The PDK used here is ASAP7 with modified .lib files: the timing, capacitance and power values were changed, while the .lef, .gds and wire RC files are unchanged. All results below are for the modified .lib, and differ from what the original PDK gives.

$ cat config.mk
export PLATFORM = asap7
export DESIGN_NAME = fetch_queue_unit_flat
export DESIGN_NICKNAME = d
export VERILOG_FILES = /design/src/rtl/fetch_queue_if.sv /design/src/rtl/fetch_queue_unit.sv /design/src/flat_wrapper.sv
export SDC_FILE = /design/constraint.sdc
export NUM_CORES = 1
export LEC_CHECK = 0
export BC_NLDM_LIB_FILES = /design/modified/asap7sc7p5t_AO_RVT_FF_nldm_211120.lib /design/modified/asap7sc7p5t_INVBUF_RVT_FF_nldm_220122.lib /design/modified/asap7sc7p5t_OA_RVT_FF_nldm_211120.lib /design/modified/asap7sc7p5t_SIMPLE_RVT_FF_nldm_211120.lib /design/modified/asap7sc7p5t_SEQ_RVT_FF_nldm_220123.lib
export BUFFER_PORTS_ARGS = -buffer_cell BUFx2_ASAP7_75t_R
export CORE_MARGIN = 1.2
export CORE_UTILIZATION = 45
export CORNER = BC
export CTS_BUF_LIST = BUFx8_ASAP7_75t_R
export CTS_CLUSTER_DIAMETER = 10
export CTS_CLUSTER_SIZE = 10
export DETAILED_ROUTE_END_ITERATION = 10
export GPL_TIMING_DRIVEN = 0
export PLACE_DENSITY = 0.72
export REMOVE_ABC_BUFFERS = 1
export SKIP_LAST_GASP = 1
export SYNTH_ARGS = -nofsm -noshare
export SYNTH_HDL_FRONTEND = slang
export SYNTH_SLANG_ARGS = --single-unit
$ cat constraint.sdc
# times in ps, capacitances in fF
create_clock -name clk -period 310 [get_ports clk]
set_input_delay 0 -clock clk [delete_from_list [all_inputs] [get_ports clk]]
set_output_delay 0 -clock clk [all_outputs]
set_load 3 [all_outputs]
$ cat src/rtl/fetch_queue_if.sv
// Fetch-queue bundle: fetch control inputs, instruction-memory request/response port,
// and the decode-side queue head. The master modport is the fetch unit itself.
interface fetch_queue_if #(
    parameter int XLEN = 32
) ();
    logic            stall;
    logic            redirect_valid;
    logic [XLEN-1:0] redirect_pc;
    logic            req_valid;
    logic [XLEN-1:0] req_pc;
    logic            req_ready;
    logic            rsp_valid;
    logic [XLEN-1:0] rsp_instr;
    logic            out_valid;
    logic [XLEN-1:0] out_pc;
    logic [XLEN-1:0] out_instr;
    logic            out_ready;

    modport master (
        input  stall, redirect_valid, redirect_pc, req_ready, rsp_valid, rsp_instr, out_ready,
        output req_valid, req_pc, out_valid, out_pc, out_instr
    );

    modport slave (
        output stall, redirect_valid, redirect_pc, req_ready, rsp_valid, rsp_instr, out_ready,
        input  req_valid, req_pc, out_valid, out_pc, out_instr
    );
endinterface

$ cat src/rtl/fetch_queue_unit.sv
// Instruction fetch unit: single-outstanding memory requests feeding a DEPTH-entry queue.
// Define FETCH_PERF_CNT_EN to add redirect_count / empty_stall_count performance counters.
module fetch_queue_unit #(
    parameter int              XLEN     = 32,
    parameter int              DEPTH    = 4,
    parameter logic [XLEN-1:0] RESET_PC = '0,
    parameter int unsigned     PC_INC   = 4
) (
    input  logic          clk,
    input  logic          reset_n,
    fetch_queue_if.master bus
`ifdef FETCH_PERF_CNT_EN
    ,
    output logic [31:0]   redirect_count,
    output logic [31:0]   empty_stall_count
`endif
);
    localparam int PTR_W = $clog2(DEPTH);
    localparam int CNT_W = PTR_W + 1;

    typedef enum logic [1:0] {IDLE, FETCH, DRAIN} state_t;

    state_t           state;
    logic [XLEN-1:0]  fetch_pc;
    logic [XLEN-1:0]  pending_pc;
    logic             outstanding;
    logic [PTR_W-1:0] wr_ptr;
    logic [PTR_W-1:0] rd_ptr;
    logic [CNT_W-1:0] count;
    logic [XLEN-1:0]  pc_mem    [DEPTH];
    logic [XLEN-1:0]  instr_mem [DEPTH];

    logic redirect;
    logic issue;
    logic accept;
    logic push;
    logic pop;

    // Issue looks only at registered occupancy, so a pop from a full queue
    // cannot open a slot for a request in the same cycle.
    assign redirect = bus.redirect_valid;
    assign issue    = (state == FETCH) && !bus.stall && !outstanding && !redirect
                      && (count < CNT_W'(DEPTH));
    assign accept   = issue && bus.req_ready;
    assign push     = (state == FETCH) && outstanding && bus.rsp_valid && !redirect;
    assign pop      = (count != '0) && bus.out_ready;

    assign bus.req_valid = issue;
    assign bus.req_pc    = fetch_pc;
    assign bus.out_valid = (count != '0);
    assign bus.out_pc    = pc_mem[rd_ptr];
    assign bus.out_instr = instr_mem[rd_ptr];

    always_ff @(posedge clk or negedge reset_n) begin
        if (!reset_n) begin
            state       <= IDLE;
            fetch_pc    <= RESET_PC;
            outstanding <= 1'b0;
            wr_ptr      <= '0;
            rd_ptr      <= '0;
            count       <= '0;
        end else if (redirect) begin
            fetch_pc <= bus.redirect_pc;
            wr_ptr   <= '0;
            rd_ptr   <= '0;
            count    <= '0;
            // A response landing in the redirect cycle is the stale one; no drain needed.
            if (outstanding && !bus.rsp_valid) begin
                state <= DRAIN;
            end else begin
                state       <= FETCH;
                outstanding <= 1'b0;
            end
        end else begin
            case (state)
                IDLE: state <= FETCH;
                FETCH: begin
                    if (accept) begin
                        fetch_pc    <= fetch_pc + XLEN'(PC_INC);
                        outstanding <= 1'b1;
                    end else if (push) begin
                        outstanding <= 1'b0;
                    end
                end
                DRAIN: begin
                    if (bus.rsp_valid) begin
                        outstanding <= 1'b0;
                        state       <= FETCH;
                    end
                end
                default: state <= IDLE;
            endcase
            if (push) wr_ptr <= wr_ptr + PTR_W'(1);
            if (pop)  rd_ptr <= rd_ptr + PTR_W'(1);
            count <= count + CNT_W'(push) - CNT_W'(pop);
        end
    end

    always_ff @(posedge clk) begin
        if (accept) pending_pc <= fetch_pc;
        if (push) begin
            pc_mem[wr_ptr]    <= pending_pc;
            instr_mem[wr_ptr] <= bus.rsp_instr;
        end
    end

`ifdef FETCH_PERF_CNT_EN
    always_ff @(posedge clk or negedge reset_n) begin
        if (!reset_n) begin
            redirect_count    <= '0;
            empty_stall_count <= '0;
        end else begin
            if (redirect && (redirect_count != '1)) redirect_count <= redirect_count + 32'd1;
            if (bus.out_ready && !bus.out_valid) empty_stall_count <= empty_stall_count + 32'd1;
        end
    end
`endif

endmodule

$ cat src/flat_wrapper.sv
// flat-port wrapper written by rule: the top's interface ports become plain ports
module fetch_queue_unit_flat 
#(
    parameter int              XLEN     = 32,
    parameter int              DEPTH    = 4,
    parameter logic [XLEN-1:0] RESET_PC = '0,
    parameter int unsigned     PC_INC   = 4
)
  (clk, reset_n, bus_stall, bus_redirect_valid, bus_redirect_pc, bus_req_ready, bus_rsp_valid, bus_rsp_instr, bus_out_ready, bus_req_valid, bus_req_pc, bus_out_valid, bus_out_pc, bus_out_instr);
  fetch_queue_if #(.XLEN(XLEN)) bus_i ();
  input  logic clk;
  input  logic reset_n;
  input wire logic [$bits(bus_i.stall)-1:0] bus_stall;
  input wire logic [$bits(bus_i.redirect_valid)-1:0] bus_redirect_valid;
  input wire logic [$bits(bus_i.redirect_pc)-1:0] bus_redirect_pc;
  input wire logic [$bits(bus_i.req_ready)-1:0] bus_req_ready;
  input wire logic [$bits(bus_i.rsp_valid)-1:0] bus_rsp_valid;
  input wire logic [$bits(bus_i.rsp_instr)-1:0] bus_rsp_instr;
  input wire logic [$bits(bus_i.out_ready)-1:0] bus_out_ready;
  output wire logic [$bits(bus_i.req_valid)-1:0] bus_req_valid;
  output wire logic [$bits(bus_i.req_pc)-1:0] bus_req_pc;
  output wire logic [$bits(bus_i.out_valid)-1:0] bus_out_valid;
  output wire logic [$bits(bus_i.out_pc)-1:0] bus_out_pc;
  output wire logic [$bits(bus_i.out_instr)-1:0] bus_out_instr;
  assign bus_i.stall = bus_stall;
  assign bus_i.redirect_valid = bus_redirect_valid;
  assign bus_i.redirect_pc = bus_redirect_pc;
  assign bus_i.req_ready = bus_req_ready;
  assign bus_i.rsp_valid = bus_rsp_valid;
  assign bus_i.rsp_instr = bus_rsp_instr;
  assign bus_i.out_ready = bus_out_ready;
  assign bus_req_valid = bus_i.req_valid;
  assign bus_req_pc = bus_i.req_pc;
  assign bus_out_valid = bus_i.out_valid;
  assign bus_out_pc = bus_i.out_pc;
  assign bus_out_instr = bus_i.out_instr;
  fetch_queue_unit #(.XLEN(XLEN), .DEPTH(DEPTH), .RESET_PC(RESET_PC), .PC_INC(PC_INC)) u_core (.clk(clk), .reset_n(reset_n), .bus(bus_i));
endmodule
$ cat asap7_excerpts/config.mk
# Excerpt of asap7/config.mk
# The design's config.mk overrides what is set with ?=.
export DONT_USE_CELLS          = *x1p*_ASAP7* *xp*_ASAP7*
export DONT_USE_CELLS          += SDF* ICG*
export PLACE_DENSITY ?= 0.60
export MIN_ROUTING_LAYER       ?= M2
export MIN_CLK_ROUTING_LAYER   ?= M4
export MAX_ROUTING_LAYER       ?= M7
$ cat asap7_excerpts/tech.lef
# Excerpt of asap7/lef/asap7_tech_1x_201209.lef
LAYER M1
  TYPE ROUTING ;
  DIRECTION VERTICAL ;
  PITCH 0.036 ;
  WIDTH 0.018 ;
END M1
LAYER M2
  TYPE ROUTING ;
  DIRECTION HORIZONTAL ;
  WIDTH 0.018 ;
  PITCH 0.045 0.036 ;
END M2
LAYER M3
  TYPE ROUTING ;
  DIRECTION VERTICAL ;
  PITCH 0.036 ;
  WIDTH 0.018 ;
END M3
LAYER M4
  TYPE ROUTING ;
  DIRECTION HORIZONTAL ;
  PITCH 0.048 ;
  WIDTH 0.024 ;
END M4
LAYER M5
  TYPE ROUTING ;
  DIRECTION VERTICAL ;
  PITCH 0.048 ;
  WIDTH 0.024 ;
END M5
LAYER M6
  TYPE ROUTING ;
  DIRECTION HORIZONTAL ;
  PITCH 0.064 ;
  WIDTH 0.032 ;
END M6
LAYER M7
  TYPE ROUTING ;
  DIRECTION VERTICAL ;
  PITCH 0.064 ;
  WIDTH 0.032 ;
  TYPE ROUTING ;
  DIRECTION VERTICAL ;
END M7
# Excerpt of asap7/lef/asap7sc7p5t_28_R_1x_220121a.lef
SITE asap7sc7p5t
  CLASS CORE ;
  SIZE 0.054 BY 0.270 ;
END asap7sc7p5t
$ cat asap7_excerpts/setRC.tcl
# Excerpt of asap7/setRC.tcl
# kohm/um and fF/um, for estimates until the routed wires are extracted.
set_layer_rc -layer M2 -resistance 4.62311E-02 -capacitance 1.84542E-01
set_layer_rc -layer M3 -resistance 3.63251E-02 -capacitance 1.53955E-01
set_layer_rc -layer M4 -resistance 2.03083E-02 -capacitance 1.89434E-01
set_layer_rc -layer M5 -resistance 1.93005E-02 -capacitance 1.71593E-01
set_layer_rc -layer M6 -resistance 1.18619E-02 -capacitance 1.76146E-01
set_layer_rc -layer M7 -resistance 1.25311E-02 -capacitance 1.47030E-01
set_wire_rc -signal -resistance 3.23151E-02 -capacitance 1.73323E-01
set_wire_rc -clock -resistance 5.13971E-02 -capacitance 1.44549E-01
$ cat asap7_excerpts/modified/cells.lib
/* Modified .lib (not the original ASAP7 values) */
/* Excerpt of the modified library that the flow read. It holds, for a selection of cell families,
   the type with the most instances after synthesis of run 1. Some cells of the worst setup path
   after layout of run 1 are included. Some of that path's arcs have their delay table, with only
   the index points near the path's slews and loads. Where several tables fit an arc's edges, the
   slowest sets its delay; tables that set no delay on this path are left out. Further tables are
   examples, with their first few index points only. Units and nominal conditions, the same in each
   file, are given once. Other cells, attributes and tables are omitted. */
/* /design/modified/asap7sc7p5t_AO_RVT_FF_nldm_211120.lib (modified) */
library (asap7sc7p5t_AO_RVT_FF_nldm_211120) {
  delay_model : table_lookup;
  capacitive_load_unit (1,ff);
  leakage_power_unit : "1pW";
  time_unit : "1ps";
  voltage_unit : "1V";
  input_threshold_pct_fall : 50;
  input_threshold_pct_rise : 50;
  nom_voltage : 0.77;
  output_threshold_pct_fall : 50;
  output_threshold_pct_rise : 50;
  slew_lower_threshold_pct_fall : 10;
  slew_lower_threshold_pct_rise : 10;
  slew_upper_threshold_pct_fall : 90;
  slew_upper_threshold_pct_rise : 90;
  lu_table_template (delay_template_7x7_x1) {
    variable_1 : input_net_transition;
    variable_2 : total_output_net_capacitance;
  }
  power_lut_template (power_template_7x7_x1) {
    variable_1 : input_transition_time;
    variable_2 : total_output_net_capacitance;
  }
  cell (AO21x1_ASAP7_75t_R) {
    area : 0.08748;
    leakage_power () {
      value : 65.6121;
    }
    pin (Y) {
      direction : output;
      function : "(A1 * A2) + (B)";
      max_capacitance : 46.08;
      timing () {
        related_pin : "B";
        timing_sense : positive_unate;
        timing_type : combinational;
        when : "(!A1 * A2)";
        cell_rise (delay_template_7x7_x1) {
          index_1 ("5, 10");
          index_2 ("1.44, 2.88, 5.76");
          values ( \
            "15.4723, 20.3305, 29.7858", \
            "17.2836, 22.1571, 31.6137" \
          );
        }
      }
      internal_power () {
        related_pin : "B";
        when : "(!A1 * !A2)";
        rise_power (power_template_7x7_x1) {
          index_1 ("5, 10");
          index_2 ("0.72, 1.44");
          values ( \
            "0.179371, 0.187809", \
            "0.170758, 0.177702" \
          );
        }
      }
    }
    pin (A1) {
      direction : input;
      capacitance : 0.682009;
      rise_capacitance : 0.682009;
      fall_capacitance : 0.672757;
    }
    pin (A2) {
      direction : input;
      capacitance : 0.69759;
      rise_capacitance : 0.69759;
      fall_capacitance : 0.697401;
    }
    pin (B) {
      direction : input;
      capacitance : 0.697909;
      rise_capacitance : 0.6895;
      fall_capacitance : 0.697909;
    }
  }
}
/* /design/modified/asap7sc7p5t_INVBUF_RVT_FF_nldm_220122.lib (modified) */
library (asap7sc7p5t_INVBUF_RVT_FF_nldm_211120) {
  lu_table_template (delay_template_7x7_x1) {
    variable_1 : input_net_transition;
    variable_2 : total_output_net_capacitance;
  }
  cell (BUFx2_ASAP7_75t_R) {
    area : 0.0729;
    leakage_power () {
      value : 36.531;
    }
    pin (Y) {
      direction : output;
      function : "A";
      max_capacitance : 92.16;
    }
    pin (A) {
      direction : input;
      capacitance : 0.565501;
      rise_capacitance : 0.565501;
      fall_capacitance : 0.565172;
    }
  }
  cell (BUFx3_ASAP7_75t_R) {
    area : 0.08748;
    pin (Y) {
      direction : output;
      function : "A";
      max_capacitance : 92.16;
      timing () {
        related_pin : "A";
        timing_sense : positive_unate;
        timing_type : combinational;
        cell_rise (delay_template_7x7_x1) {
          index_1 ("5, 10, 20, 40");
          index_2 ("2.88, 5.76");
          values ( \
            "19.1098, 23.2826", \
            "21.2797, 25.4367", \
            "25.1928, 29.3679", \
            "30.425, 34.6471" \
          );
        }
      }
    }
    pin (A) {
      direction : input;
      capacitance : 0.679643;
      rise_capacitance : 0.679499;
      fall_capacitance : 0.679643;
    }
  }
  cell (BUFx6f_ASAP7_75t_R) {
    area : 0.1458;
    pin (Y) {
      direction : output;
      function : "A";
      max_capacitance : 184.32;
      timing () {
        related_pin : "A";
        timing_sense : positive_unate;
        timing_type : combinational;
        cell_fall (delay_template_7x7_x1) {
          index_1 ("20, 40");
          index_2 ("5.76, 11.52");
          values ( \
            "26.042, 29.9448", \
            "32.5296, 36.6134" \
          );
        }
      }
    }
    pin (A) {
      direction : input;
      capacitance : 1.3065;
      rise_capacitance : 1.3065;
      fall_capacitance : 1.30303;
    }
  }
  cell (INVx1_ASAP7_75t_R) {
    area : 0.04374;
    leakage_power () {
      value : 26.4191;
    }
    pin (Y) {
      direction : output;
      function : "!A";
      max_capacitance : 46.08;
      timing () {
        related_pin : "A";
        timing_sense : negative_unate;
        timing_type : combinational;
        cell_rise (delay_template_7x7_x1) {
          index_1 ("5, 10, 20");
          index_2 ("0.72, 1.44, 2.88");
          values ( \
            "4.99362, 6.89237, 10.6104", \
            "6.41468, 8.50924, 12.2106", \
            "8.42575, 11.208, 15.5921" \
          );
        }
      }
    }
    pin (A) {
      direction : input;
      capacitance : 0.936691;
      rise_capacitance : 0.936639;
      fall_capacitance : 0.936691;
    }
  }
}
/* /design/modified/asap7sc7p5t_OA_RVT_FF_nldm_211120.lib (modified) */
library (asap7sc7p5t_OA_RVT_FF_nldm_211120) {
  lu_table_template (delay_template_7x7_x1) {
    variable_1 : input_net_transition;
    variable_2 : total_output_net_capacitance;
  }
  cell (OA211x2_ASAP7_75t_R) {
    area : 0.11664;
    pin (Y) {
      direction : output;
      function : "(A1 * B * C) + (A2 * B * C)";
      max_capacitance : 92.16;
      timing () {
        related_pin : "B";
        timing_sense : positive_unate;
        timing_type : combinational;
        when : "(A1 * !A2 * C)";
        cell_rise (delay_template_7x7_x1) {
          index_1 ("10, 20, 40");
          index_2 ("1.44, 2.88, 5.76");
          values ( \
            "19.5344, 22.2061, 26.6504", \
            "21.52, 24.1922, 28.6327", \
            "24.6269, 27.3218, 31.821" \
          );
        }
      }
    }
    pin (A1) {
      direction : input;
      capacitance : 0.579048;
      rise_capacitance : 0.574204;
      fall_capacitance : 0.579048;
    }
    pin (A2) {
      direction : input;
      capacitance : 0.610348;
      rise_capacitance : 0.609972;
      fall_capacitance : 0.610348;
    }
    pin (B) {
      direction : input;
      capacitance : 0.467608;
      rise_capacitance : 0.467608;
      fall_capacitance : 0.460411;
    }
    pin (C) {
      direction : input;
      capacitance : 0.478569;
      rise_capacitance : 0.478569;
      fall_capacitance : 0.469882;
    }
  }
  cell (OA21x2_ASAP7_75t_R) {
    area : 0.10206;
    leakage_power () {
      value : 87.6108;
    }
    pin (Y) {
      direction : output;
      function : "(A1 * B) + (A2 * B)";
      max_capacitance : 92.16;
    }
    pin (A1) {
      direction : input;
      capacitance : 0.661642;
      rise_capacitance : 0.652828;
      fall_capacitance : 0.661642;
    }
    pin (A2) {
      direction : input;
      capacitance : 0.693884;
      rise_capacitance : 0.693884;
      fall_capacitance : 0.69381;
    }
    pin (B) {
      direction : input;
      capacitance : 0.680863;
      rise_capacitance : 0.680863;
      fall_capacitance : 0.6733;
    }
  }
}
/* /design/modified/asap7sc7p5t_SIMPLE_RVT_FF_nldm_211120.lib (modified) */
library (asap7sc7p5t_SIMPLE_RVT_FF_nldm_250407) {
  lu_table_template (delay_template_7x7) {
    variable_1 : input_net_transition;
    variable_2 : total_output_net_capacitance;
  }
  power_lut_template (power_template_7x7) {
    variable_1 : input_transition_time;
    variable_2 : total_output_net_capacitance;
  }
  cell (AND2x2_ASAP7_75t_R) {
    area : 0.08748;
    cell_leakage_power : 43.867;
    leakage_power () {
      value : 43.867;
    }
    pin (Y) {
      direction : output;
      function : "(A * B)";
      max_capacitance : 92.16;
      timing () {
        related_pin : "A";
        timing_sense : positive_unate;
        timing_type : combinational;
        cell_rise (delay_template_7x7) {
          index_1 ("5, 10, 20");
          index_2 ("1.44, 2.88, 5.76");
          values ( \
            "16.1258, 18.887, 23.6501", \
            "17.2021, 19.9607, 24.7176", \
            "19.1231, 21.8963, 26.6672" \
          );
        }
      }
      internal_power () {
        related_pin : "B";
        rise_power (power_template_7x7) {
          index_1 ("5, 10");
          index_2 ("1.44, 2.88");
          values ( \
            "0.744941, 0.769818", \
            "0.733677, 0.755421" \
          );
        }
      }
    }
    pin (A) {
      direction : input;
      capacitance : 0.746496;
      rise_capacitance : 0.746496;
      fall_capacitance : 0.731592;
    }
    pin (B) {
      direction : input;
      capacitance : 0.761655;
      rise_capacitance : 0.760503;
      fall_capacitance : 0.761655;
    }
  }
  cell (FAx1_ASAP7_75t_R) {
    area : 0.20412;
    cell_leakage_power : 75.6236;
    leakage_power () {
      value : 75.6236;
    }
    pin (CON) {
      direction : output;
      function : "(!A * !B) + (!A * !CI) + (!B * !CI)";
      max_capacitance : 46.08;
      timing () {
        related_pin : "A";
        timing_sense : negative_unate;
        timing_type : combinational;
        cell_rise (delay_template_7x7) {
          index_1 ("5, 10, 20");
          index_2 ("0.72, 1.44");
          values ( \
            "11.2369, 14.2608", \
            "12.3203, 15.3544", \
            "14.3022, 17.3362" \
          );
        }
      }
    }
    pin (SN) {
      direction : output;
      function : "(A * B * !CI) + (A * !B * CI) + (!A * B * CI) + (!A * !B * !CI)";
      max_capacitance : 46.08;
    }
    pin (A) {
      direction : input;
      capacitance : 2.02285;
      rise_capacitance : 2.02285;
      fall_capacitance : 2.02099;
    }
    pin (B) {
      direction : input;
      capacitance : 2.21956;
      rise_capacitance : 2.21632;
      fall_capacitance : 2.21956;
    }
    pin (CI) {
      direction : input;
      capacitance : 1.63478;
      rise_capacitance : 1.63255;
      fall_capacitance : 1.63478;
    }
  }
  cell (NAND2x1_ASAP7_75t_R) {
    area : 0.08748;
    cell_leakage_power : 37.2416;
    leakage_power () {
      value : 37.2416;
    }
    pin (Y) {
      direction : output;
      function : "(!A) + (!B)";
      max_capacitance : 46.08;
      timing () {
        related_pin : "A";
        timing_sense : negative_unate;
        timing_type : combinational;
        cell_rise (delay_template_7x7) {
          index_1 ("40, 80");
          index_2 ("0.72, 1.44, 2.88");
          values ( \
            "18.3067, 21.7256, 27.6165", \
            "25.1161, 29.6006, 37.3594" \
          );
        }
      }
    }
    pin (A) {
      direction : input;
      capacitance : 1.18688;
      rise_capacitance : 1.18688;
      fall_capacitance : 1.14984;
    }
    pin (B) {
      direction : input;
      capacitance : 1.1886;
      rise_capacitance : 1.18683;
      fall_capacitance : 1.1886;
    }
  }
  cell (NOR2x1_ASAP7_75t_R) {
    area : 0.08748;
    cell_leakage_power : 33.9459;
    leakage_power () {
      value : 33.9459;
    }
    pin (Y) {
      direction : output;
      function : "(!A * !B)";
      max_capacitance : 46.08;
      timing () {
        related_pin : "A";
        timing_sense : negative_unate;
        timing_type : combinational;
        cell_rise (delay_template_7x7) {
          index_1 ("5, 10, 20");
          index_2 ("0.72, 1.44, 2.88");
          values ( \
            "6.45256, 8.24906, 11.7628", \
            "7.61158, 9.46542, 12.9967", \
            "9.10477, 11.3151, 15.2389" \
          );
        }
      }
    }
    pin (A) {
      direction : input;
      capacitance : 1.11123;
      rise_capacitance : 1.07381;
      fall_capacitance : 1.11123;
    }
    pin (B) {
      direction : input;
      capacitance : 1.12627;
      rise_capacitance : 1.12627;
      fall_capacitance : 1.12427;
    }
  }
  cell (OR2x2_ASAP7_75t_R) {
    area : 0.08748;
    cell_leakage_power : 52.3315;
    leakage_power () {
      value : 52.3315;
    }
    pin (Y) {
      direction : output;
      function : "(A) + (B)";
      max_capacitance : 92.16;
      timing () {
        related_pin : "A";
        timing_sense : positive_unate;
        timing_type : combinational;
        cell_rise (delay_template_7x7) {
          index_1 ("5, 10, 20");
          index_2 ("1.44, 2.88");
          values ( \
            "16.4263, 19.1348", \
            "18.2211, 20.9226", \
            "21.6038, 24.3053" \
          );
        }
      }
    }
    pin (A) {
      direction : input;
      capacitance : 0.763578;
      rise_capacitance : 0.74681;
      fall_capacitance : 0.763578;
    }
    pin (B) {
      direction : input;
      capacitance : 0.760816;
      rise_capacitance : 0.760816;
      fall_capacitance : 0.760056;
    }
  }
  cell (TIEHIx1_ASAP7_75t_R) {
    area : 0.04374;
    cell_leakage_power : 0.665931;
    leakage_power () {
      value : 0.665931;
    }
    pin (H) {
      direction : output;
      function : "1";
    }
  }
  cell (XNOR2x2_ASAP7_75t_R) {
    area : 0.16038;
    cell_leakage_power : 89.5317;
    leakage_power () {
      value : 89.5317;
    }
    pin (Y) {
      direction : output;
      function : "(A * B) + (!A * !B)";
      max_capacitance : 92.16;
      timing () {
        related_pin : "A";
        timing_sense : non_unate;
        timing_type : combinational;
        cell_rise (delay_template_7x7) {
          index_1 ("5, 10");
          index_2 ("1.44, 2.88, 5.76");
          values ( \
            "17.0029, 18.8622, 22.2003", \
            "17.9504, 19.8141, 23.1488" \
          );
        }
      }
    }
    pin (A) {
      direction : input;
      capacitance : 1.3528;
      rise_capacitance : 1.34479;
      fall_capacitance : 1.3528;
    }
    pin (B) {
      direction : input;
      capacitance : 1.26792;
      rise_capacitance : 1.26792;
      fall_capacitance : 1.14777;
    }
  }
}
/* /design/modified/asap7sc7p5t_SEQ_RVT_FF_nldm_220123.lib (modified) */
library (asap7sc7p5t_SEQ_RVT_FF_nldm_220123) {
  lu_table_template (delay_template_7x7) {
    variable_1 : input_net_transition;
    variable_2 : total_output_net_capacitance;
  }
  power_lut_template (passive_power_template_7x1) {
    variable_1 : input_transition_time;
  }
  cell (DFFASRHQNx1_ASAP7_75t_R) {
    area : 0.37908;
    pin (QN) {
      direction : output;
      function : "IQN";
      max_capacitance : 46.08;
      timing () {
        related_pin : "CLK";
        timing_sense : non_unate;
        timing_type : rising_edge;
        cell_fall (delay_template_7x7) {
          index_1 ("10, 20, 40");
          index_2 ("2.88, 5.76");
          values ( \
            "41.0503, 49.2362", \
            "43.4342, 51.6205", \
            "46.9512, 55.1441" \
          );
        }
      }
    }
    pin (CLK) {
      direction : input;
      capacitance : 0.714476;
      rise_capacitance : 0.714476;
      fall_capacitance : 0.7142;
    }
    pin (D) {
      direction : input;
      capacitance : 0.885269;
      rise_capacitance : 0.885269;
      fall_capacitance : 0.881126;
    }
    pin (RESETN) {
      direction : input;
      capacitance : 1.14013;
      rise_capacitance : 1.14013;
      fall_capacitance : 1.13643;
    }
    pin (SETN) {
      direction : input;
      capacitance : 1.65353;
      rise_capacitance : 1.6502;
      fall_capacitance : 1.65353;
    }
    ff (IQN,IQNN) {
      clear : "!SETN";
      clocked_on : "CLK";
      next_state : "!D";
      preset : "!RESETN";
    }
  }
  cell (DFFHQNx1_ASAP7_75t_R) {
    area : 0.2916;
    leakage_power () {
      value : 131.107;
    }
    pin (QN) {
      direction : output;
      function : "IQN";
      max_capacitance : 46.08;
    }
    pin (CLK) {
      direction : input;
      capacitance : 0.741254;
      rise_capacitance : 0.734778;
      fall_capacitance : 0.741254;
      internal_power () {
        when : "(!D * !QN)";
        fall_power (passive_power_template_7x1) {
          index_1 ("5, 10");
          values ( \
            "0.839429, 0.832653" \
          );
        }
      }
    }
    pin (D) {
      direction : input;
      capacitance : 0.882317;
      rise_capacitance : 0.882317;
      fall_capacitance : 0.879344;
    }
    ff (IQN,IQNN) {
      clocked_on : "CLK";
      next_state : "!D";
    }
  }
}
Results with the modified .lib:
The excerpt's cells in the synthesized netlist of run 1
{"cell_type": "DFFHQNx1", "count": 288, "total_area_um2": 83.981}
{"cell_type": "AO21x1", "count": 228, "total_area_um2": 19.945}
{"cell_type": "AND2x2", "count": 134, "total_area_um2": 11.722}
{"cell_type": "NAND2x1", "count": 130, "total_area_um2": 11.372}
{"cell_type": "INVx1", "count": 120, "total_area_um2": 5.249}
{"cell_type": "NOR2x1", "count": 109, "total_area_um2": 9.535}
{"cell_type": "BUFx2", "count": 102, "total_area_um2": 7.436}
{"cell_type": "OR2x2", "count": 70, "total_area_um2": 6.124}
{"cell_type": "OA21x2", "count": 68, "total_area_um2": 6.940}
{"cell_type": "OA211x2", "count": 66, "total_area_um2": 7.698}
{"cell_type": "DFFASRHQNx1", "count": 42, "total_area_um2": 15.921}
{"cell_type": "BUFx3", "count": 18, "total_area_um2": 1.575}
{"cell_type": "XNOR2x2", "count": 8, "total_area_um2": 1.283}
{"cell_type": "BUFx6f", "count": 5, "total_area_um2": 0.729}
{"cell_type": "FAx1", "count": 1, "total_area_um2": 0.204}
{"cell_type": "TIEHIx1", "count": 1, "total_area_um2": 0.044}
{"cell_type": "types not in the excerpt (26)", "count": 273, "total_area_um2": 31.493}
{"cell_type": "all cells", "count": 1663, "total_area_um2": 221.252}

Worst setup path after layout of run 1, arc by arc
Loads are pin plus wire capacitance. Wire resistance can move a delay away from a plain table lookup.
{"block": "layout_launch", "path_type": "register to output", "launch_clock_arrival_ps": 96.2}
{"cell_type": "DFFASRHQNx1", "arc": "CLK -> QN", "edge_in_out": "rise -> fall", "input_wire_delay_ps": 0.0, "in_slew_ps": 20.4, "fanout": 2, "load_fF": 4.10, "arc_delay_ps": 46.8}
{"cell_type": "BUFx6f", "arc": "A -> Y", "edge_in_out": "fall -> fall", "input_wire_delay_ps": 0.2, "in_slew_ps": 29.2, "fanout": 6, "load_fF": 10.71, "arc_delay_ps": 32.1}
{"cell_type": "BUFx4f", "arc": "A -> Y", "edge_in_out": "fall -> fall", "input_wire_delay_ps": 0.4, "in_slew_ps": 19.9, "fanout": 1, "load_fF": 2.80, "arc_delay_ps": 25.0}
{"cell_type": "BUFx16f", "arc": "A -> Y", "edge_in_out": "fall -> fall", "input_wire_delay_ps": 0.3, "in_slew_ps": 10.5, "fanout": 21, "load_fF": 23.37, "arc_delay_ps": 24.5}
{"cell_type": "NAND2x1", "arc": "A -> Y", "edge_in_out": "fall -> rise", "input_wire_delay_ps": 11.1, "in_slew_ps": 40.4, "fanout": 1, "load_fF": 0.59, "arc_delay_ps": 17.7}
{"cell_type": "OA211x2", "arc": "B -> Y", "edge_in_out": "rise -> rise", "input_wire_delay_ps": 0.0, "in_slew_ps": 17.9, "fanout": 1, "load_fF": 0.73, "arc_delay_ps": 19.8}
{"cell_type": "AO21x1", "arc": "B -> Y", "edge_in_out": "rise -> rise", "input_wire_delay_ps": 0.0, "in_slew_ps": 8.3, "fanout": 1, "load_fF": 1.49, "arc_delay_ps": 16.8}
{"cell_type": "BUFx3", "arc": "A -> Y", "edge_in_out": "rise -> rise", "input_wire_delay_ps": 0.3, "in_slew_ps": 15.5, "fanout": 1, "load_fF": 3.26, "arc_delay_ps": 23.8}
{"block": "layout_capture", "arrival_time_ps": 315.6, "required_ps": 310.0, "slack_ps": -5.6}

Results with the modified .lib:
==> results.txt, run 1 <==
- The run finished, with violations left.
* Failing checks: negative setup slack
- In this run the worst path has a maximum fanout of 21.
* Clock Sinks: 330
- Entering global routing, the biggest net connects 59 pins.
- Die Span Y: between 20 and 25 um
* DRC marker count from the first detailed-route iteration: about 260
- Seq/Total Area, Yosys: a little under half
- Synthesis handed over a netlist of ~1,700 instances.
* Arrival time of the worst setup path: 316 ps
- Site Rows: just over 80
- Area enclosed by the die boundary: a little over 600 um2
* Max cap viols: 0
- Clock-pin transition on the worst setup and hold timing paths: a little over 20 ps
- The worst setup path is of the reg -> out kind.
* Final Critical Period: between 300 and 400 ps
- M4 wire length: roughly 600 um
* Worst VDD drop: ~15 mV
- HPWL after detailed placement: approximately 3100 um
- Setup violations remaining at the end of the flow were counted as 27.
* Pleak: roughly 120 nW
- Power per cell area: 25,800 mW/mm2
- Via count of the first global-routing pass: approximately 16,000
- Standard cell area after detailed placement: between 200 and 250 um2
- Setup repair after global routing missed its margin: yes
- The clock tree synthesis step divided the H-tree into 2 levels.
* M2 wire length: 2080 um
* Max Clock Skew: around 6.8 ps
- Among all flip-flop cells after synthesis, the most frequent one is DFFHQNx1_ASAP7_75t_R.
- After synthesis the cells add up to ~220 um2.
- Overflow left after global routing: 0
* Area grow syn2layout: 25.1%
* Via count: between 15,000 and 20,000
* Share of post-route cells with drive strength above 1: between 40 and 50%
- The worst setup path is launched from a flop.
- Count of cell types in the netlist: 42
* Post-route antenna net violation count: 0
- Buffers inserted during clock tree synthesis total 38.
- First-pass DRT Iterations: 5
- Post-route worst setup slack: -5.61 ps
* GRT Util Overall: between 10% and 20%
- TritonCTS clock tree: done
- The number of max-slew violations in the final report came to 0.
- In the routed design, unresolved DRC markers number 0.
- Vias per cell: 7.32
* Most common cell after layout, fill and taps aside: BUFx2_ASAP7_75t_R
- In the final design database the tool counted approximately 2,200 nets.
- Each instance of the synthesized netlist takes up on average roughly 0.13 um2.
- Final hold violation count: 0
* Worst hold slack: approximately 6.5 ps
* Peak clock frequency supported by timing: ~3200 MHz
* Routed Wire Length: 5540 um
- Core area: 483 um2
- Insertion delay to the later sink of the worst-skew pair: around 97 ps
* Transition time of the tightest slew-check pin: 156 ps
- Last weighted congestion value of the routability-driven placer: between 0.5 and 0.6
- After detailed routing, the average wire length per cell comes to between 2 and 2.5 um.
* Kind of end point of the critical path: primary output
- For this run, the number of Yosys warnings is 1.
* Buffer depth of the longest clock path: 3
- Synthesis inferred 330 register bits.
- Number of diodes added for antenna fixing: 0
- Crit path required time: just over 300 ps
* HP Class: in -> reg
* Wire length of the first global-routing pass: 8370 um
- The worst pin sits at a relative slew slack of ~50%.
- Most frequent cells in the layout: BUFx2_ASAP7_75t_R, DFFHQNx1_ASAP7_75t_R, AO21x1_ASAP7_75t_R
- Detailed routing placed a total of between 2000 and 3000 um of wire on M3.
- Final worst path period share: 102%
- Starting Density: a little under half
* Buffers added on ports: between 150 and 200
- Final non-filler cell area: 277 um2
* Count of boundary I/O pins: ~170
* Ys async rst share: between 10 and 15%
* Root buf cell: BUFx8_ASAP7_75t_R
- Width of the die: 24.6 um
==> through the flow <==
stage / util [%] / setup slack (ps) / std cells / TNS [ps] / power (mW)
floorplan: - / -729 / 1577 / -80725 / 5.03
global placement: 47.6 / -1082 / 1907 / -154320 / 5.37
detailed placement: 49.3 / -95.8 / 1931 / -13553 / 5.47
CTS: 56.9 / -6.79 / 2304 / -139 / 7.09
global route: 57.3 / -16.9 / 2311 / -769 / 7.33
finish: 57.3 / -5.61 / 2311 / -56.4 / 7.14
==> cell type report <==
cell class	count	area [um2]
tap	162	4.72
clock buffer	47	8.22
multi-input combinational	1086	107
inverter	121	5.76
tie	42	1.84
sequential	330	99.9
timing repair inverter	1	0.0875
timing repair buffer	521	49.1
fill	2277	206
clock inverter	1	0.0583
==> synthesized netlist by cell type, types with 5 or more instances <==
master	count	area [um2]
OR3x1_ASAP7_75t_R	25	2.19
AND3x1_ASAP7_75t_R	13	1.14
INVx1_ASAP7_75t_R	120	5.25
NOR3x1_ASAP7_75t_R	5	0.802
AO221x1_ASAP7_75t_R	10	1.46
BUFx3_ASAP7_75t_R	18	1.57
AOI21x1_ASAP7_75t_R	96	11.2
BUFx2_ASAP7_75t_R	102	7.44
XNOR2x2_ASAP7_75t_R	8	1.28
AND2x2_ASAP7_75t_R	134	11.7
NAND2x1_ASAP7_75t_R	130	11.4
OR2x2_ASAP7_75t_R	70	6.12
OAI21x1_ASAP7_75t_R	66	7.70
OA21x2_ASAP7_75t_R	68	6.94
DFFHQNx1_ASAP7_75t_R	288	84.0
OR4x1_ASAP7_75t_R	12	1.22
AND4x1_ASAP7_75t_R	7	0.714
AO32x1_ASAP7_75t_R	10	1.17
OA211x2_ASAP7_75t_R	66	7.70
DFFASRHQNx1_ASAP7_75t_R	42	15.9
NOR2x1_ASAP7_75t_R	109	9.54
AO21x1_ASAP7_75t_R	228	19.9
BUFx6f_ASAP7_75t_R	5	0.729
OR5x1_ASAP7_75t_R	8	0.933
==> where the power goes <==
| part | switching (mW) | internal (mW) | total [mW] |
|---|---|---|---|
| Combinational | 1.23 | 1.69 | 2.92 |
| Sequential | 0.397 | 2.48 | 2.88 |
| Clock | 0.690 | 0.649 | 1.34 |
| Total | 2.32 | 4.82 | 7.14 |
==> final timing paths <==
check / to / startpoint / slack (ps) / cells past startpoint
worst max-delay path: bus_out_pc[2] / u_core.rd_ptr[0] / -6 / 7
worst min-delay path: u_core.instr_mem[1][2] / bus_rsp_instr[2] / 6 / 6
worst max register to register: u_core.instr_mem[2][11] / u_core.state[0] / 6 / 6
worst min register to register: u_core.pc_mem[1][6] / u_core.pc_mem[1][6] / 34 / 1
max in group asynchronous: u_core.bus.req_pc[0] / reset_n / 265 / 6
min in group asynchronous: u_core.bus.req_pc[5] / reset_n / 14 / 6
==> layer usage <==
| layer | global-route usage [%] | vias to the layer above | share of wire [%] |
|---|---|---|---|
| M1 | - | 6458 | - |
| M2 | 24.3 | 9203 | 38 |
| M3 | 22.2 | 1129 | 49 |
| M4 | 2.81 | 137 | 11 |
| M5 | 2.21 | 0 | 2.4 |
| M6 | 0 | 0 | 0 |
| M7 | 0 | - | 0 |
==> critical path, cell delays in order (launching register included) <==
cell                     delay [ps]
DFFASRHQNx1_ASAP7_75t_R          47
BUFx6f_ASAP7_75t_R               32
BUFx4f_ASAP7_75t_R               25
BUFx16f_ASAP7_75t_R              25
NAND2x1_ASAP7_75t_R              18
OA211x2_ASAP7_75t_R              20
AO21x1_ASAP7_75t_R               17
BUFx3_ASAP7_75t_R                24
==> registers in the layout (all words and copies together) (netlist names) <==
signal / cells
u_core.pending_pc: 32
u_core.outstanding: 1
u_core.pc_mem: 128
u_core.rd_ptr: 2
u_core.wr_ptr: 2
u_core.count: 3
u_core.state: 2
u_core.bus.req_pc: 32
u_core.instr_mem: 128
==> what timing repair did <==
action	CTS	global route
pin swaps	1	3
setup endpoints to repair	74	84
gates cloned	18	7
hold buffers	292	0
hold endpoints to repair	219	0
setup buffers	15	1
==> logic make-up (layout without fill, tap and decap cells) <==
logic type / Yosys count / count (layout) / synth area share (%)
AOI/OAI and AO/OA: 555 / 555 / 26.1
and+or+nand+nor: 520 / 522 / 21.1
DFF: 330 / 330 / 45.2
buffers and inverters: 248 / 691 / 6.91
xor gates and xnor gates: 8 / 8 / 0.580
adders and majority gates: 1 / 1 / 0.0923
other: 1 / 42 / 0.0198
(Power assumes the default switching activity.)
==> run 2, diff against run 1 <==
--- a/config.mk
+++ b/config.mk
@@ -5,6 +5,7 @@
 export SDC_FILE = /design/constraint.sdc
 export NUM_CORES = 1
 export LEC_CHECK = 0
+export ABC_AREA = 1
 export BC_NLDM_LIB_FILES = /design/modified/asap7sc7p5t_AO_RVT_FF_nldm_211120.lib /design/modified/asap7sc7p5t_INVBUF_RVT_FF_nldm_220122.lib /design/modified/asap7sc7p5t_OA_RVT_FF_nldm_211120.lib /design/modified/asap7sc7p5t_SIMPLE_RVT_FF_nldm_211120.lib /design/modified/asap7sc7p5t_SEQ_RVT_FF_nldm_220123.lib
 export BUFFER_PORTS_ARGS = -buffer_cell BUFx2_ASAP7_75t_R
 export CORE_MARGIN = 1.2
Results with the modified .lib:
==> results.txt, run 2 <==
* Run status: finished, violations left
- Failing checks: negative setup slack
- The routability congestion estimate is 0.534 (-2.1%).
* Most frequent cells in the layout: BUFx2_ASAP7_75t_R, AO21x1_ASAP7_75t_R, DFFHQNx1_ASAP7_75t_R
- Core area: 495 um2 (+2.5%)
* Top cell types by occurrence after synthesis: AO21x1_ASAP7_75t_R, DFFHQNx1_ASAP7_75t_R, NAND2x1_ASAP7_75t_R
- The post-synthesis sequential element count was 330 (unchanged).
* Total number of yosys warnings: 1 (unchanged)
- The post-route worst hold slack is 6.98 ps (+0.515 ps).
- Relative to the synthesized area, the layout overhead comes to 27.0%.
- Most numerous cell in the Yosys netlist: AO21x1_ASAP7_75t_R
* GRT Util Overall: 10.6% (-0.012 points)
* Via count of the first global-routing pass: 16,800 (+7.0%)
* M4 wire length: 551 um (-8.3%)
- The half-perimeter wire length of the detailed placement result came to 3100 um (-1.2%).
- The normalized max-slew margin came to 21.1% (-30 points).
* Dominant register cell in the synthesized netlist: DFFHQNx1_ASAP7_75t_R
- Total count of max-transition violations in the final report: 0 (unchanged)
- The TritonCTS buffer count was 38 (unchanged).
- Crit path required time: 310 ps (about the same)
- Vias per cell: 6.86 (-6.4%)
- The register clock-pin slew on the reported worst setup and hold paths came to 21 ps (about the same).
- Biggest area contributors in the synthesized netlist: DFFHQNx1_ASAP7_75t_R, AO21x1_ASAP7_75t_R, NAND2x1_ASAP7_75t_R, NOR2x1_ASAP7_75t_R, DFFASRHQNx1_ASAP7_75t_R
- The M2 routed wirelength after detailed routing is 2100 um (+0.77%).
* Most common cell after layout, fill and taps aside: BUFx2_ASAP7_75t_R
- Maximum number of pins on one net before global-route repair: 53 (-10%)
- The share of the core filled with cells in the final layout was 58.0% (+0.76 points).
- Root buf cell: BUFx8_ASAP7_75t_R
- The number of core rows is 82 (+1.2%).
* Routed wire length on M3: 2810 um (+3.1%)
- Number of diodes added for antenna fixing: 0 (unchanged)
* TritonCTS clock tree: done
* Ys async rst share: 12.7% (unchanged)
- Standard cell area after detailed placement: 243 um2 (+2.1%)
- The setup violation total in the final timing report came to 64 (+140%).
- The number of buffers on the longest clock path is 3 (unchanged).
- Post-layout instance count excluding filler cells: 2,548 (+10%)
- The number of distinct library cell variants in the gate-level netlist after synthesis was 29 (-31%).
- Post-route antenna net violation count: 0 (unchanged)
* Max Clock Skew: 5.71 ps (-1.13 ps)
- Count of unresolved DRC violations after routing: 0 (unchanged)
* Transition time of the tightest slew-check pin: 253 ps (+96.4 ps)
- CP max stage cell: DFFASRHQNx1_ASAP7_75t_R
- Total Nets Final: 2,445 (+10%)
- Arrival time of the worst setup path: 350 ps (+34 ps)
* Final Critical Period: 350 ps (+34.0 ps)
- The die extent in x was 24.8 um (+1.0%).
- Wire length of the first global-routing pass: 8470 um (+1.3%)
- Area enclosed by the die boundary: 616 um2 (+2.0%)
- The cell leakage power is 121 nW (-3.1%).
- The summed area of non-filler cells in the final layout is 287 um2 (+3.8%).
- The fraction of final layout cells sized beyond drive strength 1 is 32.9% (-11 points).
- Count of buffer and inverter cells on the critical path: 6 (+2)
- In the final layout, the registers with the most flip-flops are u_core.instr_mem x128, u_core.pc_mem x128.
* Critical path type: reg -> out
* Starting Density: 45.7% (-0.11 points)
- Avg Cell Area, Syn: 0.126 um2 (-5.6%)
* Clock Sinks: 330 (unchanged)
* Max cap viols: 0 (unchanged)
- The highest ir drop seen on vdd came to 8.91 mV (-42%).
- Die Span Y: 24.8 um (+1.0%)
- DRC marker count from the first detailed-route iteration: 252 (-2.7%)
- Level count of the clock H-tree: 2 (unchanged)
- Cell breakdown of the critical path: BUFx16f -> BUFx16f -> INVx11 -> BUFx16f -> BUFx12f -> AO21x1 -> AO21x1 -> NAND2x1 -> BUFx3
- Peak clock frequency supported by timing: 2860 MHz (-9.7%)
- Final worst path period share: 113% (+11 points)
* Post-route worst setup slack: -39.6 ps (-34.0 ps)
- The count of vias placed by the detailed router came to 17,500 (+3.2%).
- Total of fill cells in the finished design: 2,385 (+4.7%)
* Buffers added on ports: 168 (unchanged)
- Delay of the slowest cell on the worst path: 47 ps (about the same)
- Setup repair after global routing missed its margin: yes
* Critical path's top delay family: buffers and inverters
- Kind of end point of the critical path: primary output
- Average wire length per cell after detail routing: 2.19 um (-8.8%)
- The sequential cell area fraction in the yosys report is 44.2% (-0.98 points).
- The detailed-routing iteration count for the pre-antenna-repair pass is 4 (-1).
* HP Class: in -> reg
- Gate count after technology mapping: 1,801 (+8.3%)
- The clock insertion delay at the later pin of the skew report is 96 ps (about the same).
- The cell area after synthesis was 226 um2 (+2.2%).
* Most frequent cell on the critical path: BUFx16f_ASAP7_75t_R
- Final hold violation count: 0 (unchanged)
- The post-detailed-routing wire length is 5570 um (+0.56%).
* Count of boundary I/O pins: 169 (unchanged)
* Post-synthesis cell type with the largest combined area: DFFHQNx1_ASAP7_75t_R
- Critical-path maximum fanout: 6 (-71%)
* Startpoint types: flop
* Share of the synthesized area in the top cell type: 37.1% (-0.83 points)
* Inst Count DP: 2,080 (+7.7%)
* Power per cell area: 25,100 mW/mm2 (-2.7%)
- The residual overflow from global routing is 0 (unchanged).
run 2: stage by stage:
stage / setup WS (ps) / setup TNS, ps / power (mW)
after floorplan: -435 / -62969 / 4.99
after global placement: -844 / -123842 / 5.39
after detailed placement: -117 / -8689 / 5.51
after CTS: -53.2 / -2849 / 7.19
after global routing: -54.6 / -2853 / 7.42
final: -39.6 / -1904 / 7.22
run 2: what timing repair did:
action                                 in CTS  in global routing
cloned                                     18                  8
setup buffers                              11                  5
resized for setup                          83                 17
hold buffers                              376                  0
pin swaps                                  22                 19
endpoints found under the hold margin     228                  0
setup endpoints to repair                  87                102
run 2: final cells by class:
| cell class | instances | area [um2] | share of cell area (%) |
|---|---|---|---|
| multi-input combinational | 1128 | 107 | 37.1 |
| timing repair buffer | 609 | 55.2 | 19.2 |
| clock buffer | 51 | 8.92 | 3.11 |
| sequential | 330 | 99.9 | 34.8 |
| tie | 42 | 1.84 | 0.639 |
| timing repair inverter | 1 | 0.0875 | 0.0304 |
| inverter | 223 | 10.0 | 3.49 |
| tap | 164 | 4.78 | 1.66 |
run 2: kinds of logic (layout without fill, tap and decap cells):
kind of cell | Yosys count | in the layout | share of synthesized area, %
AO/OA/AOI/OAI | 621 | 622 | 26.2
XOR/XNOR | 21 | 21 | 1.49
adder cells (fa/ha/maj) | 1 | 1 | 0.0902
buffers and inverters | 345 | 884 | 8.95
flip-flops | 330 | 330 | 44.2
other | 1 | 42 | 0.0193
AND/OR/NAND/NOR | 482 | 484 | 19.1
run 2: final timing paths:
check	start	endpoint	slack [ps]	cells past startpoint
setup / recovery	u_core.rd_ptr[0]	bus_out_pc[13]	-40	9
min in group asynchronous	reset_n	u_core.bus.req_pc[3]	22	7
max in group asynchronous	reset_n	u_core.bus.req_pc[0]	186	7
hold reg to reg	u_core.pending_pc[2]	u_core.pc_mem[2][2]	31	1
hold / removal	bus_redirect_pc[15]	u_core.bus.req_pc[15]	7	9
setup reg to reg	u_core.state[0]	u_core.bus.req_pc[3]	7	7
run 2: worst min-delay path, cell delays in order:
cell and delay, ps:
BUFx2_ASAP7_75t_R 15, BUFx2_ASAP7_75t_R 19, BUFx2_ASAP7_75t_R 20, INVx1_ASAP7_75t_R 6
BUFx2_ASAP7_75t_R 19, OAI22x1_ASAP7_75t_R 6, BUFx2_ASAP7_75t_R 18, INVx1_ASAP7_75t_R 7
OAI21x1_ASAP7_75t_R 6
run 2: report_power, final:
group          total (mW)  internal (mW)  switching, mW  leakage (nW)
clock network        1.40          0.703          0.694          3.26
logic                3.07           1.72           1.36          77.7
registers            2.75           2.44          0.307          40.0
total                7.22           4.86           2.36           121
run 2: metal layers:
| layer | global-route usage, % | vias up | part of all wire, % |
|---|---|---|---|
| M7 | 0 | - | 0 |
| M6 | 0 | 0 | 0 |
| M5 | 1.75 | 0 | 2.1 |
| M4 | 2.84 | 138 | 9.9 |
| M3 | 22.9 | 979 | 50 |
| M2 | 23.8 | 9527 | 38 |
| M1 | - | 6833 | - |
==> run 3, diff against run 2 <==
--- a/config.mk
+++ b/config.mk
@@ -9,14 +9,14 @@
 export BC_NLDM_LIB_FILES = /design/modified/asap7sc7p5t_AO_RVT_FF_nldm_211120.lib /design/modified/asap7sc7p5t_INVBUF_RVT_FF_nldm_220122.lib /design/modified/asap7sc7p5t_OA_RVT_FF_nldm_211120.lib /design/modified/asap7sc7p5t_SIMPLE_RVT_FF_nldm_211120.lib /design/modified/asap7sc7p5t_SEQ_RVT_FF_nldm_220123.lib
 export BUFFER_PORTS_ARGS = -buffer_cell BUFx2_ASAP7_75t_R
 export CORE_MARGIN = 1.2
-export CORE_UTILIZATION = 45
+export CORE_UTILIZATION = 40
 export CORNER = BC
 export CTS_BUF_LIST = BUFx8_ASAP7_75t_R
 export CTS_CLUSTER_DIAMETER = 10
 export CTS_CLUSTER_SIZE = 10
 export DETAILED_ROUTE_END_ITERATION = 10
 export GPL_TIMING_DRIVEN = 0
-export PLACE_DENSITY = 0.72
+export PLACE_DENSITY = 0.67
 export REMOVE_ABC_BUFFERS = 1
 export SKIP_LAST_GASP = 1
 export SYNTH_ARGS = -nofsm -noshare
Results with the modified .lib:
==> results.txt, run 3 (same netlist as run 2, synthesis figures left out) <==
- The flow ran to the end, but the final reports show violations.
* Failing checks: negative setup slack
- Pleak: 123 nW (+1.5%)
- The residual overflow from global routing is 0 (unchanged).
- The post-layout net count is 2,464 (+0.78%).
* Path length in cells of the critical path: 8 (-1)
- Most common cell after layout, fill and taps aside: BUFx2_ASAP7_75t_R
- The path class of the tightest hold or removal check is in -> reg.
* Area used by multi-input combinational logic: 107 um2 (+0.53%)
- The register clock-pin slew on the reported worst setup and hold paths came to 20 ps (about the same).
- Width of the die: 26.2 um (+5.5%)
* Insertion delay to the later sink of the worst-skew pair: 97 ps (about the same)
* CTS Buf Count: 38 (unchanged)
* TritonCTS clock tree: done
- Arrival time of the worst setup path: 341 ps (-8 ps)
- Most frequent cells in the layout: BUFx2_ASAP7_75t_R, AO21x1_ASAP7_75t_R, DFFHQNx1_ASAP7_75t_R
- First-pass DRT Iterations: 4 (unchanged)
- The final clock period utilization by the worst path came to 110% (-2.7 points).
- Final total negative setup slack: -1212 ps (+692 ps)
- Average wire length per cell after detail routing: 2.27 um (+3.8%)
* Final hold violation count: 0 (unchanged)
* Transition time of the tightest slew-check pin: 253 ps (+0.649 ps)
* Largest registers ranked by flip-flop count: u_core.instr_mem x128, u_core.pc_mem x128
* Total count of max-transition violations in the final report: 0 (unchanged)
* Kind of end point of the critical path: primary output
- Relative to the synthesized area, the layout overhead comes to 28.2%.
- Startpoint types: flop
- The fraction of final layout cells sized beyond drive strength 1 came to 33.2% (+0.35 points).
- CP max stage cell: DFFASRHQNx1_ASAP7_75t_R
- Routed Wire Length: 5840 um (+4.9%)
* Total of fill cells in the finished design: 2,691 (+13%)
* Count of buffer and inverter cells on the critical path: 6 (unchanged)
- The total global-route track usage came to 9.90% (-0.71 points).
- Site Rows: 87 (+6.1%)
- The detailed-route vias per instance was 6.83 (-0.38%).
- Count of final setup violators: 70 (+9.4%)
- The final setup slack of the worst path came to -31.3 ps (+8.29 ps).
- The biggest cell delay along the critical path came to 48 ps (about the same).
* Max Clock Skew: 7.03 ps (+1.33 ps)
- Die Span Y: 26.2 um (+5.5%)
* Count of boundary I/O pins: 169 (unchanged)
* Critical-path maximum fanout: 7 (+1)
- Post-route antenna net violation count: 0 (unchanged)
- The required time of the critical path was 310 ps (about the same).
- Clock Sinks: 330 (unchanged)
- The largest net degree at the start of global routing came to 99 (+87%).
- In this design, the critical path's most frequently occurring cell is BUFx12f_ASAP7_75t_R.
- Wire length of the first global-routing pass: 8690 um (+2.5%)
- Worst slew slack as a fraction of its limit: 20.9% (-0.20 points)
* Cell breakdown of the critical path: BUFx12f -> BUFx3 -> BUFx12f -> BUFx12f -> BUFx6f -> AO21x1 -> NAND2x1 -> BUFx3
* Setup repair after global routing missed its margin: yes
- Buffer depth of the longest clock path: 3 (unchanged)
- Worst VDD drop: 5.74 mV (-36%)
- The core outline area came to 557 um2 (+13%).
* Root buf cell: BUFx8_ASAP7_75t_R
- Footprint of the flip-flops and latches: 99.9 um2 (unchanged)
- The M2 routed wirelength after detailed routing was 2200 um (+4.7%).
* Starting Density: 40.6% (-5.1 points)
- DRC marker count from the first detailed-route iteration: 307 (+22%)
- The count of H-tree levels built during CTS is 2 (unchanged).
- The critical path is of the reg -> out type.
* Count of unresolved DRC violations after routing: 0 (unchanged)
- The via count of the first global-routing pass is 16,800 (+0.29%).
- Critical path's top delay family: buffers and inverters
- Peak clock frequency supported by timing: 2930 MHz (+2.4%)
* M4 wire length: 564 um (+2.4%)
- The number of cells on the worst reg-to-reg path came to 8 (+1).
* HPWL after detailed placement: 3220 um (+3.7%)
* Routed wire length on M3: 2930 um (+4.5%)
* Worst hold path depth: 9 (unchanged)
* Area enclosed by the die boundary: 685 um2 (+11%)
* Via count: 17,600 (+0.68%)
- The final period demand of the worst path is 341 ps (-8.29 ps).
* Buffers added on ports: 168 (unchanged)
* Number of diodes added for antenna fixing: 0 (unchanged)
- Power per cell area: 25,000 mW/mm2 (-0.58%)
- The routability congestion estimate came to 0.533 (about the same).
* Post-place setup slack: -115 ps (+1.78 ps)
- Max cap viols: 0 (unchanged)
-- run 3: changes by cell type in the layout (fill, tap and decap cells not counted), moves of 3 or more --
cell                 change
BUFx8_ASAP7_75t_R        -6
BUFx2_ASAP7_75t_R       -23
BUFx3_ASAP7_75t_R       +34
BUFx6f_ASAP7_75t_R       -3
BUFx12f_ASAP7_75t_R      +4
-- run 3: power by group --
part           leakage (nW)  internal (mW)  switching, mW
Clock                  3.09          0.663          0.693
Combinational          79.6           1.75           1.39
Sequential             40.0           2.44          0.305
-- run 3: worst paths after layout --
| kind | start | to | slack, ps |
|---|---|---|---|
| worst max register to register | u_core.state[0] | u_core.pc_mem[1][15] | -6 |
| max in group asynchronous | reset_n | u_core.bus.req_pc[11] | 234 |
| min in group asynchronous | reset_n | u_core.rd_ptr[1] | 18 |
| worst min register to register | u_core.pending_pc[24] | u_core.pc_mem[2][24] | 27 |
| worst max-delay path | u_core.rd_ptr[0] | bus_out_pc[13] | -31 |
| worst min-delay path | bus_redirect_pc[31] | u_core.bus.req_pc[31] | 6 |
-- run 3: cell type report --
cell class	count	area share [%]
tie	42	0.634
clock buffer	48	2.90
clock inverter	1	0.0201
timing repair inverter	5	0.191
sequential	330	34.5
multi-input combinational	1132	36.9
timing repair buffer	620	19.6
inverter	223	3.49
tap	174	1.75
-- run 3: through the flow --
stage / instances / area, um2 / utilization (%) / power (mW) / hold WS, ps
after global routing: 2575 / 290 / 52.1 / 7.44 / 1.98
after global placement: 2062 / 235 / 42.2 / 5.39 / 25.2
after floorplan: 1720 / 218 / - / 4.99 / -14.4
final: 2575 / 290 / 52.1 / 7.24 / 5.91
after CTS: 2550 / 287 / 51.5 / 7.24 / 0.519
after detailed placement: 2089 / 244 / 43.7 / 5.52 / 25.3
-- run 3: repair_timing --
action / in CTS / in global routing
resized for setup: 132 / 11
setup buffers: 16 / 19
hold buffers: 373 / 0
pin swaps: 81 / 24
cloned: 24 / 8
endpoints found under the hold margin: 222 / 0
setup endpoints to repair: 120 / 172
-- run 3: worst reg2reg max path: cells and delay by family (launching register included) --
kind | cells | stage delay [ps]
compound gates | 1 | 26
buf+inv | 2 | 52
simple gates | 5 | 193
flops | 1 | 41
-- run 3: layer usage --
metal | vias up | share of wire [%] | GRT usage [%]
M7 | - | 0 | 0
M6 | 0 | 0 | 0
M5 | 0 | 2.6 | 1.96
M4 | 162 | 9.7 | 2.49
M3 | 951 | 50 | 21.3
M2 | 9607 | 38 | 22.1
M1 | 6875 | - | -
